### src/rtl/ladybird_bus_decoder.sv
`default_nettype none
// ============================================================================
// Module   : ladybird_bus_decoder
// Brief    : N-target address decoder/router with in-order response return
//            and decode-error generation for unmapped addresses.
// Revision : 1.0
// ============================================================================

module ladybird_bus_decoder #(
    parameter int N_TARGET        = 4,
    parameter int ADDR_W          = 32,
    parameter int DATA_W          = 32,
    parameter int MAX_OUTSTANDING = 4,
    parameter logic [N_TARGET*ADDR_W-1:0] REGION_BASE =
        {32'h10000000, 32'h80000000, 32'h02000000, 32'h00001000},
    parameter logic [N_TARGET*ADDR_W-1:0] REGION_MASK =
        {32'hFFFFF000, 32'h80000000, 32'hFFFF0000, 32'hFFFFF000},
    parameter logic [N_TARGET-1:0] REGION_UNCACHABLE = 4'b1010
) (
    input  logic                         clk,
    input  logic                         rst,

    input  logic                         req_valid,
    output logic                         req_ready,
    input  logic [ADDR_W-1:0]            req_addr,
    input  logic                         req_write,
    input  logic [DATA_W-1:0]            req_wdata,
    input  logic [DATA_W/8-1:0]          req_wstrb,
    output logic                         req_uncachable,

    output logic                         resp_valid,
    input  logic                         resp_ready,
    output logic [DATA_W-1:0]            resp_data,
    output logic                         resp_error,

    output logic [N_TARGET-1:0]          t_req_valid,
    input  logic [N_TARGET-1:0]          t_req_ready,
    output logic [ADDR_W-1:0]            t_req_addr,
    output logic                         t_req_write,
    output logic [DATA_W-1:0]            t_req_wdata,
    output logic [DATA_W/8-1:0]          t_req_wstrb,

    input  logic [N_TARGET-1:0]          t_resp_valid,
    output logic [N_TARGET-1:0]          t_resp_ready,
    input  logic [N_TARGET*DATA_W-1:0]   t_resp_data
);

    localparam int TGT_W  = (N_TARGET > 1) ? $clog2(N_TARGET) : 1;
    localparam int PTR_W  = (MAX_OUTSTANDING > 1) ? $clog2(MAX_OUTSTANDING) : 1;
    localparam int CNT_W  = PTR_W + 1;
    localparam int STRB_W = DATA_W / 8;

    localparam logic [CNT_W-1:0] c_max_cnt = CNT_W'(MAX_OUTSTANDING);

    // ------------------------------------------------------------------
    // Address decode
    // ------------------------------------------------------------------
    logic [N_TARGET-1:0] w_hit;
    logic [TGT_W-1:0]    w_dec_tgt;
    logic                w_mapped;
    logic [DATA_W-1:0]   w_t_data [N_TARGET];

    logic                r_slot_valid;
    logic [TGT_W-1:0]    r_slot_tgt;

    generate
        for (genvar gi = 0; gi < N_TARGET; gi++) begin : g_target
            localparam logic [ADDR_W-1:0] c_base = REGION_BASE[gi*ADDR_W +: ADDR_W];
            localparam logic [ADDR_W-1:0] c_mask = REGION_MASK[gi*ADDR_W +: ADDR_W];

            assign w_hit[gi]       = ((req_addr & c_mask) == (c_base & c_mask));
            assign t_req_valid[gi] = r_slot_valid && (r_slot_tgt == TGT_W'(gi));
            assign w_t_data[gi]    = t_resp_data[gi*DATA_W +: DATA_W];
        end
    endgenerate

    // Walk downward so the lowest-index hit is the one left standing.
    always_comb begin
        w_dec_tgt = '0;
        for (int i = N_TARGET - 1; i >= 0; i--) begin
            if (w_hit[i]) begin
                w_dec_tgt = TGT_W'(i);
            end
        end
    end

    assign w_mapped       = |w_hit;
    assign req_uncachable = w_mapped ? REGION_UNCACHABLE[w_dec_tgt] : 1'b1;

    // ------------------------------------------------------------------
    // Request slot and upstream handshake
    // ------------------------------------------------------------------
    logic [ADDR_W-1:0] r_addr;
    logic              r_write;
    logic [DATA_W-1:0] r_wdata;
    logic [STRB_W-1:0] r_wstrb;
    logic [CNT_W-1:0]  r_count;

    logic w_slot_free;
    logic w_fifo_room;
    logic w_accept;
    logic w_load;
    logic w_pop;

    assign w_slot_free = !r_slot_valid || t_req_ready[r_slot_tgt];
    // Registered count only: a pop in this cycle does not open space until next.
    assign w_fifo_room = (r_count < c_max_cnt);
    assign req_ready   = w_slot_free && w_fifo_room;
    assign w_accept    = req_valid && req_ready;
    assign w_load      = w_accept && w_mapped;

    always_ff @(posedge clk) begin
        if (rst) begin
            r_slot_valid <= 1'b0;
            r_slot_tgt   <= '0;
            r_addr       <= '0;
            r_write      <= 1'b0;
            r_wdata      <= '0;
            r_wstrb      <= '0;
        end else if (w_load) begin
            r_slot_valid <= 1'b1;
            r_slot_tgt   <= w_dec_tgt;
            r_addr       <= req_addr;
            r_write      <= req_write;
            r_wdata      <= req_wdata;
            r_wstrb      <= req_wstrb;
        end else if (r_slot_valid && t_req_ready[r_slot_tgt]) begin
            r_slot_valid <= 1'b0;
        end
    end

    assign t_req_addr  = r_addr;
    assign t_req_write = r_write;
    assign t_req_wdata = r_wdata;
    assign t_req_wstrb = r_wstrb;

    // ------------------------------------------------------------------
    // In-order ID FIFO: target index plus an error tag for unmapped accesses
    // ------------------------------------------------------------------
    logic [TGT_W-1:0]           r_fifo_tgt [MAX_OUTSTANDING];
    logic [MAX_OUTSTANDING-1:0] r_fifo_err;
    logic [PTR_W-1:0]           r_wr_ptr;
    logic [PTR_W-1:0]           r_rd_ptr;

    logic             w_empty;
    logic [TGT_W-1:0] w_head_tgt;
    logic             w_head_err;

    assign w_empty    = (r_count == '0);
    assign w_head_tgt = r_fifo_tgt[r_rd_ptr];
    assign w_head_err = r_fifo_err[r_rd_ptr];

    always_ff @(posedge clk) begin
        if (w_accept) begin
            r_fifo_tgt[r_wr_ptr] <= w_dec_tgt;
            r_fifo_err[r_wr_ptr] <= !w_mapped;
        end
    end

    always_ff @(posedge clk) begin
        if (rst) begin
            r_wr_ptr <= '0;
            r_rd_ptr <= '0;
            r_count  <= '0;
        end else begin
            if (w_accept) begin
                r_wr_ptr <= r_wr_ptr + PTR_W'(1);
            end
            if (w_pop) begin
                r_rd_ptr <= r_rd_ptr + PTR_W'(1);
            end
            case ({w_accept, w_pop})
                2'b10:   r_count <= r_count + CNT_W'(1);
                2'b01:   r_count <= r_count - CNT_W'(1);
                default: r_count <= r_count;
            endcase
        end
    end

    // ------------------------------------------------------------------
    // Response steering: only the FIFO head may complete
    // ------------------------------------------------------------------
    always_comb begin
        resp_valid   = 1'b0;
        resp_data    = '0;
        resp_error   = 1'b0;
        t_resp_ready = '0;
        if (!w_empty) begin
            if (w_head_err) begin
                resp_valid = 1'b1;
                resp_error = 1'b1;
            end else begin
                resp_valid               = t_resp_valid[w_head_tgt];
                resp_data                = w_t_data[w_head_tgt];
                t_resp_ready[w_head_tgt] = resp_ready;
            end
        end
    end

    assign w_pop = resp_valid && resp_ready;

endmodule

`default_nettype wire

### config.mk
export PLATFORM = ihp-sg13g2
export DESIGN_NAME = ladybird_bus_decoder
export DESIGN_NICKNAME = d
export VERILOG_FILES = /design/src/rtl/ladybird_bus_decoder.sv
export SDC_FILE = /design/constraint.sdc
export NUM_CORES = 1
export LEC_CHECK = 0
export BUFFER_PORTS_ARGS = -buffer_cell sg13g2_buf_4
export CAP_MARGIN = 40
export CORE_ASPECT_RATIO = 1.1
export CORE_MARGIN = 20
export CORE_UTILIZATION = 40
export DETAILED_ROUTE_END_ITERATION = 8
export GPL_ROUTABILITY_DRIVEN = 1
export GPL_TIMING_DRIVEN = 0
export PLACE_DENSITY = 0.81
export SYNTH_ARGS = -nofsm -noshare
export SYNTH_HDL_FRONTEND = slang
export SYNTH_SLANG_ARGS = --single-unit
### constraint.sdc
create_clock -name clk -period 1.3 [get_ports clk]
set_input_delay 0.13 -clock clk [delete_from_list [all_inputs] [get_ports clk]]
set_output_delay 0.13 -clock clk [all_outputs]
set_load 0.02 [all_outputs]
=== Word-level counts from Yosys, hierarchy flattened ===
Memories as Yosys holds them, arrays and structs flattened. A register that Yosys moved wholly into a read port is not among the register bits.
Cells that the tools add are included.
Widths: inputs -> output; s select.

* Register bits after elaboration: 83
* RAM bits: 8
* Bits of input ports: 209
* Output and inout port bits: 113
* Word-level logic and storage cells: 89
* Memories kept: 1

* Add/subtract/negate cells: 4
* Order comparisons: 9
* Eq/ne operators: 8
* Multiplexer cells: 36
* Bitwise logic cells: 2
* Reductions and logical operators: 19

{| class="wikitable"
|+ Memories
! memory !! depth !! width !! rd ports !! clocked after Yosys merged registers in !! wr ports !! line !! source
|-
| r_fifo_tgt || 4 || 2 || 1 || 1 || 1 || 140 || <nowiki>logic [TGT_W-1:0] r_fifo_tgt [MAX_OUTSTANDING];</nowiki>
|}

{| class="wikitable"
|+ Operator list
! kind !! number
|-
| $mux 32 || 4
|-
| $bmux 32 s2 || 1
|-
| $eq 20x1->1 const B || 1
|-
| $eq 20x17->1 const B || 1
|-
| $eq 16x10->1 const B || 1
|-
| $lt 2x3->1 const B || 5
|-
| $mux 1 || 15
|-
| $mux 2 || 6
|-
| $logic_and 1x1->1 || 11
|-
| $bmux 1 s2 || 4
|-
| $mux 4 || 2
|-
| $eq 2x2->1 const B || 3
|-
| $pmux 3 s2 || 1
|-
| $add 2x1->2 const B || 2
|-
| $and 4x4->4 || 1
|-
| $bwmux 4 || 1
|-
| $demux 1 s2 || 2
|-
| $eq 2x1->1 const B || 2
|-
| $ge 2x1->1 const B || 2
|-
| $reduce_bool 2->1 || 2
|-
| $reduce_or 4->1 || 1
|-
| $add 3x1->3 const B || 1
|-
| $ge 3x3->1 const B || 1
|-
| $logic_not 3->1 || 1
|-
| 6 further kinds || 7
|}

=== Longest topological paths before layout ===
Gate-level depths: netlist of the first run.

* Depth in word-level cells: 8
* Depth in mapped cells: 10
* Gate-level depth less buffers: 6

=== Worst setup path after synthesis of the first run ===
OpenSTA, ideal clock, no wires.

* Path type: flip-flop to flip-flop
* Start point: register (tool-made name)
* End point: register (tool-made name)
* Library setup time: 0.120 ns
* Arrival: 1.280 ns
* Data required time: 1.180 ns
* Slack: -0.100 ns
* Stages on the path, launching flop included: 8
* Buffers on the path: 1
* Clock period less this slack: 1.400 ns
* Cell sequence: dfrbpq_1 > mux4_1 > buf_8 > mux2_1 > nand2b_2 > a221oi_1 > nand2_1 > mux2_1

==> results.md, run 1 <==
- I/O pin cnt: 322
- Vias in the first global route: 6060
- Total power draw: 10900 µW
- Unrepaired setup endpoints after global routing: true
- Synthesized cell area: 0.00956 mm²
- TritonCTS buffer count: 17
- Global-route wire length before repair: 52100 µm
- Yosys warning count: 1
- Pins over their fanout limit: 1
- Die footprint: 0.0379 mm²
- Critical path class: reg2reg
- Fin crit share: 132%
- Leakage Power: 0.508 µW
- Peak supply drop: 10.6 mV
- N_diodes: 0
- Initial DRC count: 503
- Drt total wl: 42900 µm
- Setup crit end kind: flop
- Clock root buffer: buf_8
- Gr usage total: 12.6%
- Final core occ: 84.7%
- DRT Pass-1 Iters: 5
- Worst EP arrival: 1.89 ns
- Status: finished, violations left
- Core Area: 0.0233 mm²
- Largest net degree at the start of global routing: 17
- Post-route ant nets: 0
- Worst Tran Pin Value: 0.338 ns
- CP peak stage delay: 0.27 ns
- Nets: 1296
- Largest area contributor in the netlist: dfrbpq_1
- Initial Util: 41.0%
- Area grow syn2layout: 107%
- Non-filler cells, final: 1088
- Worst path cell trace: mux4_1 -> buf_8 -> buf_16 -> buf_1 -> buf_8 -> mux2_1 -> nand2b_2 -> buf_2 -> buf_2 -> a21o_1 -> a221oi_1 -> a21o_1
- Crit path max fanout: 5
- Buffer depth of the longest clock path: 2
- Share of layout cells above drive strength 1: 58.2%
- Slowest CP cell: mux4_1
- Post-synthesis sequential area ratio: 47.7%
- Slew Limit Fails: 0
- # rows: 42
- Final worst-path setup slack: -0.414 ns
- Share of the synthesized area in the top cell type: 47.7%
- Via Count: 6542
- Rel. slew slack: 86.5%
- TritonCTS clock tree: built
- Highest clock rate: 584 MHz
- P per Cell Area: 554 mW/mm²
- Cells after Synth: 529
- Synthesized area per cell: 18.1 µm²
- Hold Vio Cnt, Final: 0
- RePlAce Congestion: 0.683
- Reg-to-reg slack, setup: -0.41 ns
- Worst Skew: 0.00418 ns
- # port buffers: 320
- Yosys cell types: 31
- Startpoint class of the critical path: flop
- # DRC: 0
- Worst path bufs/invs: 6
- # Taps: 0
- Clock tree sinks: 93
- Dpl cells: 976
- Drt wl/cell: 39.4 µm
- Skew-Pair Late Insertion Delay: 0.30 ns
- Die X: 187 µm
- Endpoints failing setup: 128
- Post-detail-place hpwl: 26800 µm
- Fin crit period: 1.71 ns
- Die height: 202 µm
- Violations in the final reports: max-fanout violations, negative setup slack
- Initial antenna violation count: 0
- Remaining Overflow, GRT: 0
- Family with the most delay on the worst path: buffers and inverters
- Clock transition at the registers of the reported paths: 0.03 ns
- Vias per Instance: 6.01
- Number of max-cap violations: 0
- Synth Register Bits: 93
- Hold WC Path Type: in2reg
- Area contributors post-synth: dfrbpq_1 48%, mux4_1 14%, nand2_1 11%
- Critical Path RT: 1.48 ns
- H-tree depth: 4
registers in the layout, indices dropped and copies added, names as in the netlist, named ones only:
| name | flops |
|---|---|
| r_wr_ptr | 2 |
| t_req_wstrb | 4 |
| r_fifo_tgt | 8 |
| t_req_addr | 32 |
| t_req_write | 1 |
| t_req_wdata | 32 |
| r_fifo_err | 4 |
| r_slot_tgt | 2 |
| r_slot_valid | 1 |
| r_rd_ptr | 2 |
| r_count | 3 |
layout make-up:
type	count	area [µm²]
repair buffers	450	7390
multi-input cells	383	5330
flip-flops and latches	93	4560
fillers	660	3580
plain buffers	37	947
clock buffers	17	749
tie cells	93	675
inverters	12	67.1
clock inverters	3	16.3
per-stage QoR:
| step | hold slack [ns] | TNS, ns | worst slack [ns] | cell area [µm²] |
|---|---|---|---|---|
| after detailed placement | 0.294 | -65.71 | -0.736 | 15200 |
| after global routing | -0.00821 | -43.40 | -0.485 | 19700 |
| after global placement | 0.289 | -14.24 | -0.209 | 14900 |
| after floorplan | 0.236 | -0.159 | -0.0582 | 10300 |
| after CTS | 0.00173 | -26.71 | -0.375 | 18500 |
| final | 0.0113 | -35.27 | -0.414 | 19700 |
worst reg2reg max path, stage delays in order (launching register included):
cell,delay (ns)
dfrbpq_2,0.22
mux4_1,0.27
buf_8,0.09
buf_16,0.08
buf_1,0.08
buf_8,0.08
mux2_1,0.14
nand2b_2,0.06
buf_2,0.08
buf_2,0.07
a21o_1,0.13
a221oi_1,0.17
a21o_1,0.11
path summary, 6_finish.rpt:
path | start | cells after the start | to
min | req_addr[21] | 3 | t_req_addr[21]
max | flop | 12 | r_count[1]
min reg2reg | t_req_addr[0] | 2 | t_req_addr[0]
max reg2reg | flop | 12 | r_count[1]
layout by cell type (no fill, tap or decap), types with 2 or more instances in the layout:
cell,synthesis,final
and3_1,4,3
buf_4,15,297
nand3_1,3,3
nand4_1,3,3
tiehi,1,93
a221oi_1,3,3
o21ai_1,2,2
buf_2,4,12
dfrbpq_1,93,90
buf_1,17,50
nor2_2,1,7
a21oi_1,76,7
buf_16,0,52
a21oi_2,1,70
xnor2_1,5,5
nand2_1,144,47
nor4_1,4,4
nand2_2,0,97
dfrbpq_2,0,3
nor2b_1,34,7
nand2b_1,5,5
nor2_1,26,20
dlygate4sd3_1,0,34
nor3_2,0,3
or2_2,0,2
a21o_1,6,6
mux4_1,36,36
mux2_1,14,14
nor2b_2,0,27
and2_1,2,2
inv_1,12,14
buf_8,4,59
nor3_1,7,4
cell usage after synthesis, drive strengths merged:
cell / number
and4: 2
nor4: 4
nor2: 27
a21o: 6
o21ai: 2
a21oi: 77
nand2: 144
nand3: 3
dfrbpq: 93
nand4: 3
buf: 40
mux2: 14
tiehi: 1
xnor2: 5
a221oi: 3
nor2b: 34
inv: 12
nor3: 7
nand2b: 6
and3: 4
a22oi: 1
or3: 1
and2: 2
mux4: 36
or2: 2
power breakdown:
part           total, µW  switching [µW]  internal (µW)
registers           4310             138           4180
logic               3830            1390           2440
clock network       2800             950           1850
total              10900            2470           8470
layer usage:
metal	global-route usage, %	wire length [µm]	vias up
Metal5	0	30	-
Metal4	0.832	3220	2
Metal3	19.6	17600	359
Metal2	31.5	22000	3220
Metal1	-	-	2961
logic make-up after synthesis:
family | count (synthesis) | share of synthesized area (%)
and+or+nand+nor | 239 | 20.0
DFF | 93 | 47.7
AOI/OAI and AO/OA | 89 | 8.92
buffers and inverters | 52 | 5.62
muxes | 50 | 17.0
xor gates and xnor gates | 5 | 0.759
other | 1 | 0.0759
repair_timing:
item / 4_1_cts / 5_1_grt
resized for setup: 268 / 136
hold endpoints to repair: 21 / 13
pin swaps: 81 / 28
setup endpoints to repair: 125 / 132
setup buffers: 44 / 29
hold buffers: 21 / 13
Power figures use the tool's default switching activity.
==> run 2, diff against run 1 <==
--- a/config.mk
+++ b/config.mk
@@ -14,6 +14,7 @@
 export GPL_ROUTABILITY_DRIVEN = 1
 export GPL_TIMING_DRIVEN = 0
 export PLACE_DENSITY = 0.81
+export RECOVER_POWER = 100
 export SYNTH_ARGS = -nofsm -noshare
 export SYNTH_HDL_FRONTEND = slang
 export SYNTH_SLANG_ARGS = --single-unit
==> run 2 against run 1 <==
Compared with the run above: the run still ends with max-fanout violations, negative setup slack unresolved; clock-buffer cell count unchanged; combinational power is 2% lower; clock skew rose by 0.00057 ns; routed wire length grew 0.50%; critical path type unchanged; highest routed layer is now Metal4.
==> results.md, run 2 (synthesis results as in run 1) <==
- Clock tree sinks: 93 (unchanged)
- Violations in the final reports: max-fanout violations, negative setup slack
- Family with the most delay on the worst path: buffers and inverters
- Initial Util: 41.0% (unchanged)
- DRT Pass-1 Iters: 5 (unchanged)
- Worst slack, placed: -0.736 ns (unchanged)
- Non-filler cells, final: 1088 (unchanged)
- Cell area after layout: 0.0192 mm² (-2.6%)
- Slowest CP cell: mux4_1
- CP peak stage delay: 0.27 ns (about the same)
- Buffer depth of the longest clock path: 2 (unchanged)
- Worst Skew: 0.00474 ns (+0.000568 ns)
- Drt wl/cell: 39.6 µm (+0.50%)
- Startpoint class of the critical path: flop
- RePlAce Congestion: 0.683 (unchanged)
- Critical Path RT: 1.48 ns (about the same)
- Fin crit period: 1.72 ns (+0.00146 ns)
- Clock transition at the registers of the reported paths: 0.03 ns (about the same)
- # port buffers: 320 (unchanged)
- Initial DRC count: 544 (+8.2%)
- Share of layout cells above drive strength 1: 51.6% (-6.6 points)
- Hold Vio Cnt, Final: 0 (unchanged)
- Leakage Power: 0.520 µW (+2.3%)
- Pins over their fanout limit: 1 (unchanged)
- Setup crit end kind: flop
- Nets: 1296 (unchanged)
- Fin crit share: 132% (about the same)
- Post-route ant nets: 0 (unchanged)
- Global-route wire length before repair: 52100 µm (unchanged)
- Peak supply drop: 10.6 mV (-0.40%)
- Largest net degree at the start of global routing: 17 (unchanged)
- Drt total wl: 43100 µm (+0.50%)
- Status: finished, violations left
- Initial antenna violation count: 0 (unchanged)
- Vias per Instance: 6.02 (+0.18%)
- P per Cell Area: 566 mW/mm² (+2.1%)
- Number of max-cap violations: 0 (unchanged)
- N_diodes: 0 (unchanged)
- Leading cell types in the layout, fill and taps excluded: 225 x buf_4, 122 x buf_1, 97 x nand2_2
- Via Count: 6554 (+0.18%)
- Gr usage total: 12.6% (unchanged)
- Clock root buffer: buf_8
- Area grow syn2layout: 101%
- Commonest non-fill, non-tap cell in the layout: buf_4
- Endpoints failing setup: 130 (+1.6%)
- Hold WC Path Type: in2reg
- TritonCTS clock tree: built
- Remaining Overflow, GRT: 0 (unchanged)
- Highest clock rate: 583 MHz (about the same)
- Die height: 202 µm (unchanged)
- Critical path class: reg2reg
- Dpl cells: 976 (unchanged)
- # Taps: 0 (unchanged)
- Rel. slew slack: 86.7% (+0.14 points)
- Crit path max fanout: 5 (unchanged)
- Core Area: 0.0233 mm² (unchanged)
- Unrepaired setup endpoints after global routing: true
- Worst Tran Pin Value: 0.335 ns (-0.00346 ns)
- Vias in the first global route: 6060 (unchanged)
- Final core occ: 82.4% (-2.2 points)
- Die X: 187 µm (unchanged)
- Total power draw: 10900 µW (-0.56%)
- # DRC: 0 (unchanged)
- Worst EP arrival: 1.89 ns (about the same)
- Final worst-path setup slack: -0.415 ns (-0.00146 ns)
- I/O pin cnt: 322 (unchanged)
- Worst path cell trace: mux4_1 -> buf_8 -> buf_16 -> buf_1 -> buf_8 -> mux2_1 -> nand2b_2 -> buf_2 -> buf_2 -> a21o_1 -> a221oi_1 -> a21o_1
- # rows: 42 (unchanged)
- Worst path bufs/invs: 6 (unchanged)
- H-tree depth: 4 (unchanged)
- TritonCTS buffer count: 17 (unchanged)
- Slew Limit Fails: 0 (unchanged)
- Skew-Pair Late Insertion Delay: 0.30 ns (about the same)
- Post-detail-place hpwl: 26800 µm (unchanged)
- Post-DP Area: 0.0152 mm² (unchanged)
- Die footprint: 0.0379 mm² (unchanged)
run 2: cell types whose count changed in the layout (fill, tap and decap cells not counted):
cell	change
buf_4	-72
buf_1	+72
run 2: final cells by class:
type / instances / area [µm²]
inverters: 12 / 67.1
fillers: 720 / 4100
flip-flops and latches: 93 / 4560
clock inverters: 3 / 16.3
repair buffers: 450 / 6870
plain buffers: 37 / 947
multi-input cells: 383 / 5330
tie cells: 93 / 675
clock buffers: 17 / 749
run 2: per-layer routing:
metal / wire, µm / global-route usage, %
Metal2: 22200 / 31.5
Metal3: 17800 / 19.6
Metal4: 3070 / 0.832
Metal5: 0 / 0
run 2: final timing paths:
path / end / slack, ns / cells after the start / start
worst min register to register: t_req_addr[0] / 0.29 / 2 / t_req_addr[0]
worst max-delay path: r_count[1] / -0.42 / 12 / flop
worst min-delay path: t_req_wdata[29] / 0.01 / 3 / req_wdata[29]
worst max register to register: r_count[1] / -0.42 / 12 / flop
run 2: repair_timing:
item,in CTS,in global routing
hold endpoints to repair,21,13
setup endpoints to repair,125,132
hold buffers,21,13
pin swaps,81,28
setup buffers,44,29
gates resized for setup,268,136
run 2: through the flow:
step	hold WS, ns	setup TNS [ns]
after floorplan	0.236	-0.159
after global placement	0.289	-14.24
final	0.0134	-36.41
after CTS	0.00173	-26.71
after global routing	-0.00821	-43.38
after detailed placement	0.294	-65.71
run 2: tightest hold or removal path, stage by stage:
cell and delay, ns:
buf_4 0.06, nand2_2 0.03, a21oi_2 0.05
run 2: report_power, final:
group | internal [µW] | total [µW] | switching, µW
clock | 1850 | 2800 | 951
combinational | 2380 | 3770 | 1390
sequential | 4180 | 4310 | 134
==> run 3, diff against run 2 <==
--- a/config.mk
+++ b/config.mk
@@ -13,7 +13,7 @@
 export DETAILED_ROUTE_END_ITERATION = 8
 export GPL_ROUTABILITY_DRIVEN = 1
 export GPL_TIMING_DRIVEN = 0
-export PLACE_DENSITY = 0.81
+export PLACE_DENSITY = 0.78
 export RECOVER_POWER = 100
 export SYNTH_ARGS = -nofsm -noshare
 export SYNTH_HDL_FRONTEND = slang
==> constraint.sdc (replaced) <==
create_clock -name clk -period 2 [get_ports clk]
set_input_delay 0.2 -clock clk [delete_from_list [all_inputs] [get_ports clk]]
set_output_delay 0.2 -clock clk [all_outputs]
set_load 0.02 [all_outputs]
==> run 3 against run 2 <==
Compared with the run above: the flow finishes with violations (max-fanout violations); first-iteration DRC count fell by 61%; total power fell by 44%; combinational power fell by 60%; clock power fell by 38%; final area fell by 21%; flip-flop and latch count did not move; die area did not move; cell count fell by 8.5%; sequential power fell by 35%; core utilization fell by 18 points; sequential share of layout area rose by 6.4 points; non-clock buffer count fell by 92; critical endpoint is now resp_data[0]; largest power group unchanged.
==> results.md, run 3 (synthesis results as in run 1) <==
- Status: finished, violations left
- Violations in the final reports: max-fanout violations
- Fillers: 1204 (+67%)
- Hold WC Path Type: in2reg
- P per Cell Area: 399 mW/mm² (-29%)
- Vias in the first global route: 5392 (-11%)
- Area grow syn2layout: 58.3%
- Die footprint: 0.0379 mm² (unchanged)
- Hold-fix buffers, CTS: 0 (-100%)
- Die height: 202 µm (unchanged)
- Worst Skew: 0.00551 ns (+0.000765 ns)
- Gr usage total: 10.4% (-2.3 points)
- Critical Path RT: 1.80 ns (+0.32 ns)
- Fin crit share: 95.3%
- Final worst-path setup slack: 0.0940 ns (+0.509 ns)
- Die X: 187 µm (unchanged)
- Drt wl/cell: 29.7 µm (-25%)
- Startpoint class of the critical path: flop
- TritonCTS clock tree: built
- Remaining Overflow, GRT: 0 (unchanged)
- Highest clock rate: 525 MHz
- Crit path max fanout: 8 (+3)
- Slowest CP cell: mux4_1
- Cell area after layout: 0.0151 mm² (-21%)
- # rows: 42 (unchanged)
- Area of the multi-input gates: 0.00446 mm² (-16%)
- Slew Limit Fails: 0 (unchanged)
- Wire length on Metal3: 14900 µm (-16%)
- Routed Metal2 length: 14300 µm (-36%)
- H-tree depth: 4 (unchanged)
- Post-detail-place hpwl: 26000 µm (-3.3%)
- Pins over their fanout limit: 1 (unchanged)
- TritonCTS buffer count: 17 (unchanged)
- Skew-Pair Late Insertion Delay: 0.29 ns (about the same)
- Total power draw: 6040 µW (-44%)
- Vias per Instance: 5.14 (-15%)
- Post-CTS setup buffers: 0 (-100%)
- # DRC: 0 (unchanged)
- Rel. slew slack: 85.3% (-1.3 points)
- Initial DRC count: 211 (-61%)
- Buffer depth of the longest clock path: 2 (unchanged)
- Nets: 1204 (-7.1%)
- N_diodes: 0 (unchanged)
- Register area: 0.00456 mm² (about the same)
- Worst EP arrival: 1.71 ns (-0.18 ns)
- Peak supply drop: 6.10 mV (-42%)
- Drt total wl: 29600 µm (-31%)
- # Taps: 0 (unchanged)
- Global-route wire length before repair: 42900 µm (-18%)
- Post-route ant nets: 0 (unchanged)
- I/O pin cnt: 322 (unchanged)
- Clock tree sinks: 93 (unchanged)
- Final core occ: 64.9% (-18 points)
- Worst Hold Slack: 0.0715 ns (+0.0581 ns)
- CP peak stage delay: 0.28 ns (about the same)
- Endpoints failing setup: 0 (-100%)
- Setup crit end kind: output port
- Share of layout cells above drive strength 1: 26.3% (-25 points)
- Fin crit period: 1.91 ns
- Largest net degree at the start of global routing: 17 (unchanged)
- RePlAce Congestion: 0.645 (-5.5%)
- Number of max-cap violations: 0 (unchanged)
- Initial antenna violation count: 0 (unchanged)
- DRT Pass-1 Iters: 4 (-1)
- # port buffers: 320 (unchanged)
- Worst path cell trace: mux4_1 -> buf_8 -> buf_1 -> buf_2 -> mux4_1 -> nor2b_1 -> buf_1
- Via Count: 5123 (-22%)
- Post-DP Area: 0.0151 mm² (-0.50%)
- Worst Tran Pin Value: 0.367 ns (+0.0329 ns)
- Clock root buffer: buf_8
- Routed wl Metal4: 350 µm (-89%)
- Core Area: 0.0233 mm² (unchanged)
- Clock transition at the registers of the reported paths: 0.03 ns (about the same)
- Worst slack, placed: -0.137 ns (+0.599 ns)
- Leakage Power: 0.625 µW (+20%)
- Hold Vio Cnt, Final: 0 (unchanged)
- Initial Util: 41.0% (unchanged)
- Unrepaired setup endpoints after global routing: false
- Critical path class: reg2out
- Commonest non-fill, non-tap cell in the layout: buf_4
- Leading cell types in the layout, fill and taps excluded: 230 x buf_4, 153 x buf_1, 144 x nand2_1
## run 3: cell types whose count changed in the layout (fill, tap and decap cells not counted), moves of 34 or more
cell / before / now
dlygate4sd3_1: 34 / 0
buf_16: 52 / 16
nand2_2: 97 / 0
nand2_1: 47 / 144
a21oi_1: 7 / 76
a21oi_2: 70 / 1
buf_8: 59 / 5
## run 3: routing by layer
layer | global-route usage, % | part of all wire [%]
Metal4 | 0 | 1.2
Metal5 | 0 | 0.23
Metal2 | 23.7 | 48
Metal3 | 18.3 | 50
## run 3: area by class of cell
| type | count | area share, % |
|---|---|---|
| inverters | 12 | 0.432 |
| repair buffers | 355 | 27.7 |
| multi-input cells | 383 | 29.4 |
| plain buffers | 40 | 2.81 |
| flip-flops and latches | 93 | 30.1 |
| clock inverters | 3 | 0.108 |
| clock buffers | 17 | 4.95 |
| tie cells | 93 | 4.46 |
## run 3: report_power, final
group	switching [µW]	total (µW)	internal, µW
combinational	630	1510	879
clock	553	1750	1200
sequential	67.1	2780	2710
## run 3: worst max-delay path, delay by kind of cell, from the launching register on
| family | cells | cell delay (ns) |
|---|---|---|
| simple gates | 1 | 0.09 |
| buf+inv | 4 | 0.62 |
| flops | 1 | 0.21 |
| mux | 2 | 0.51 |
## run 3: timing repair
| item | CTS | global route |
|---|---|---|
| cloned | 0 | 0 |
| gates resized for setup | 11 | 5 |
| setup endpoints to repair | 26 | 60 |
| pin swaps | 0 | 0 |
## run 3: metrics by stage
stage | setup TNS, ns | std cells
after global placement | 0 | 941
after floorplan | 0 | 621
after global routing | 0 | 996
final | 0 | 996
after detailed placement | -1.05 | 976
after CTS | 0 | 996
## run 3: worst paths after layout
path / slack, ns / cells past startpoint / from / end
worst min register to register: 0.29 / 2 / t_req_wdata[24] / t_req_wdata[24]
worst max-delay path: 0.09 / 7 / flop / resp_data[0]
worst max register to register: 0.17 / 12 / r_slot_tgt[1] / t_req_addr[2]
worst min-delay path: 0.07 / 3 / req_wdata[11] / t_req_wdata[11]
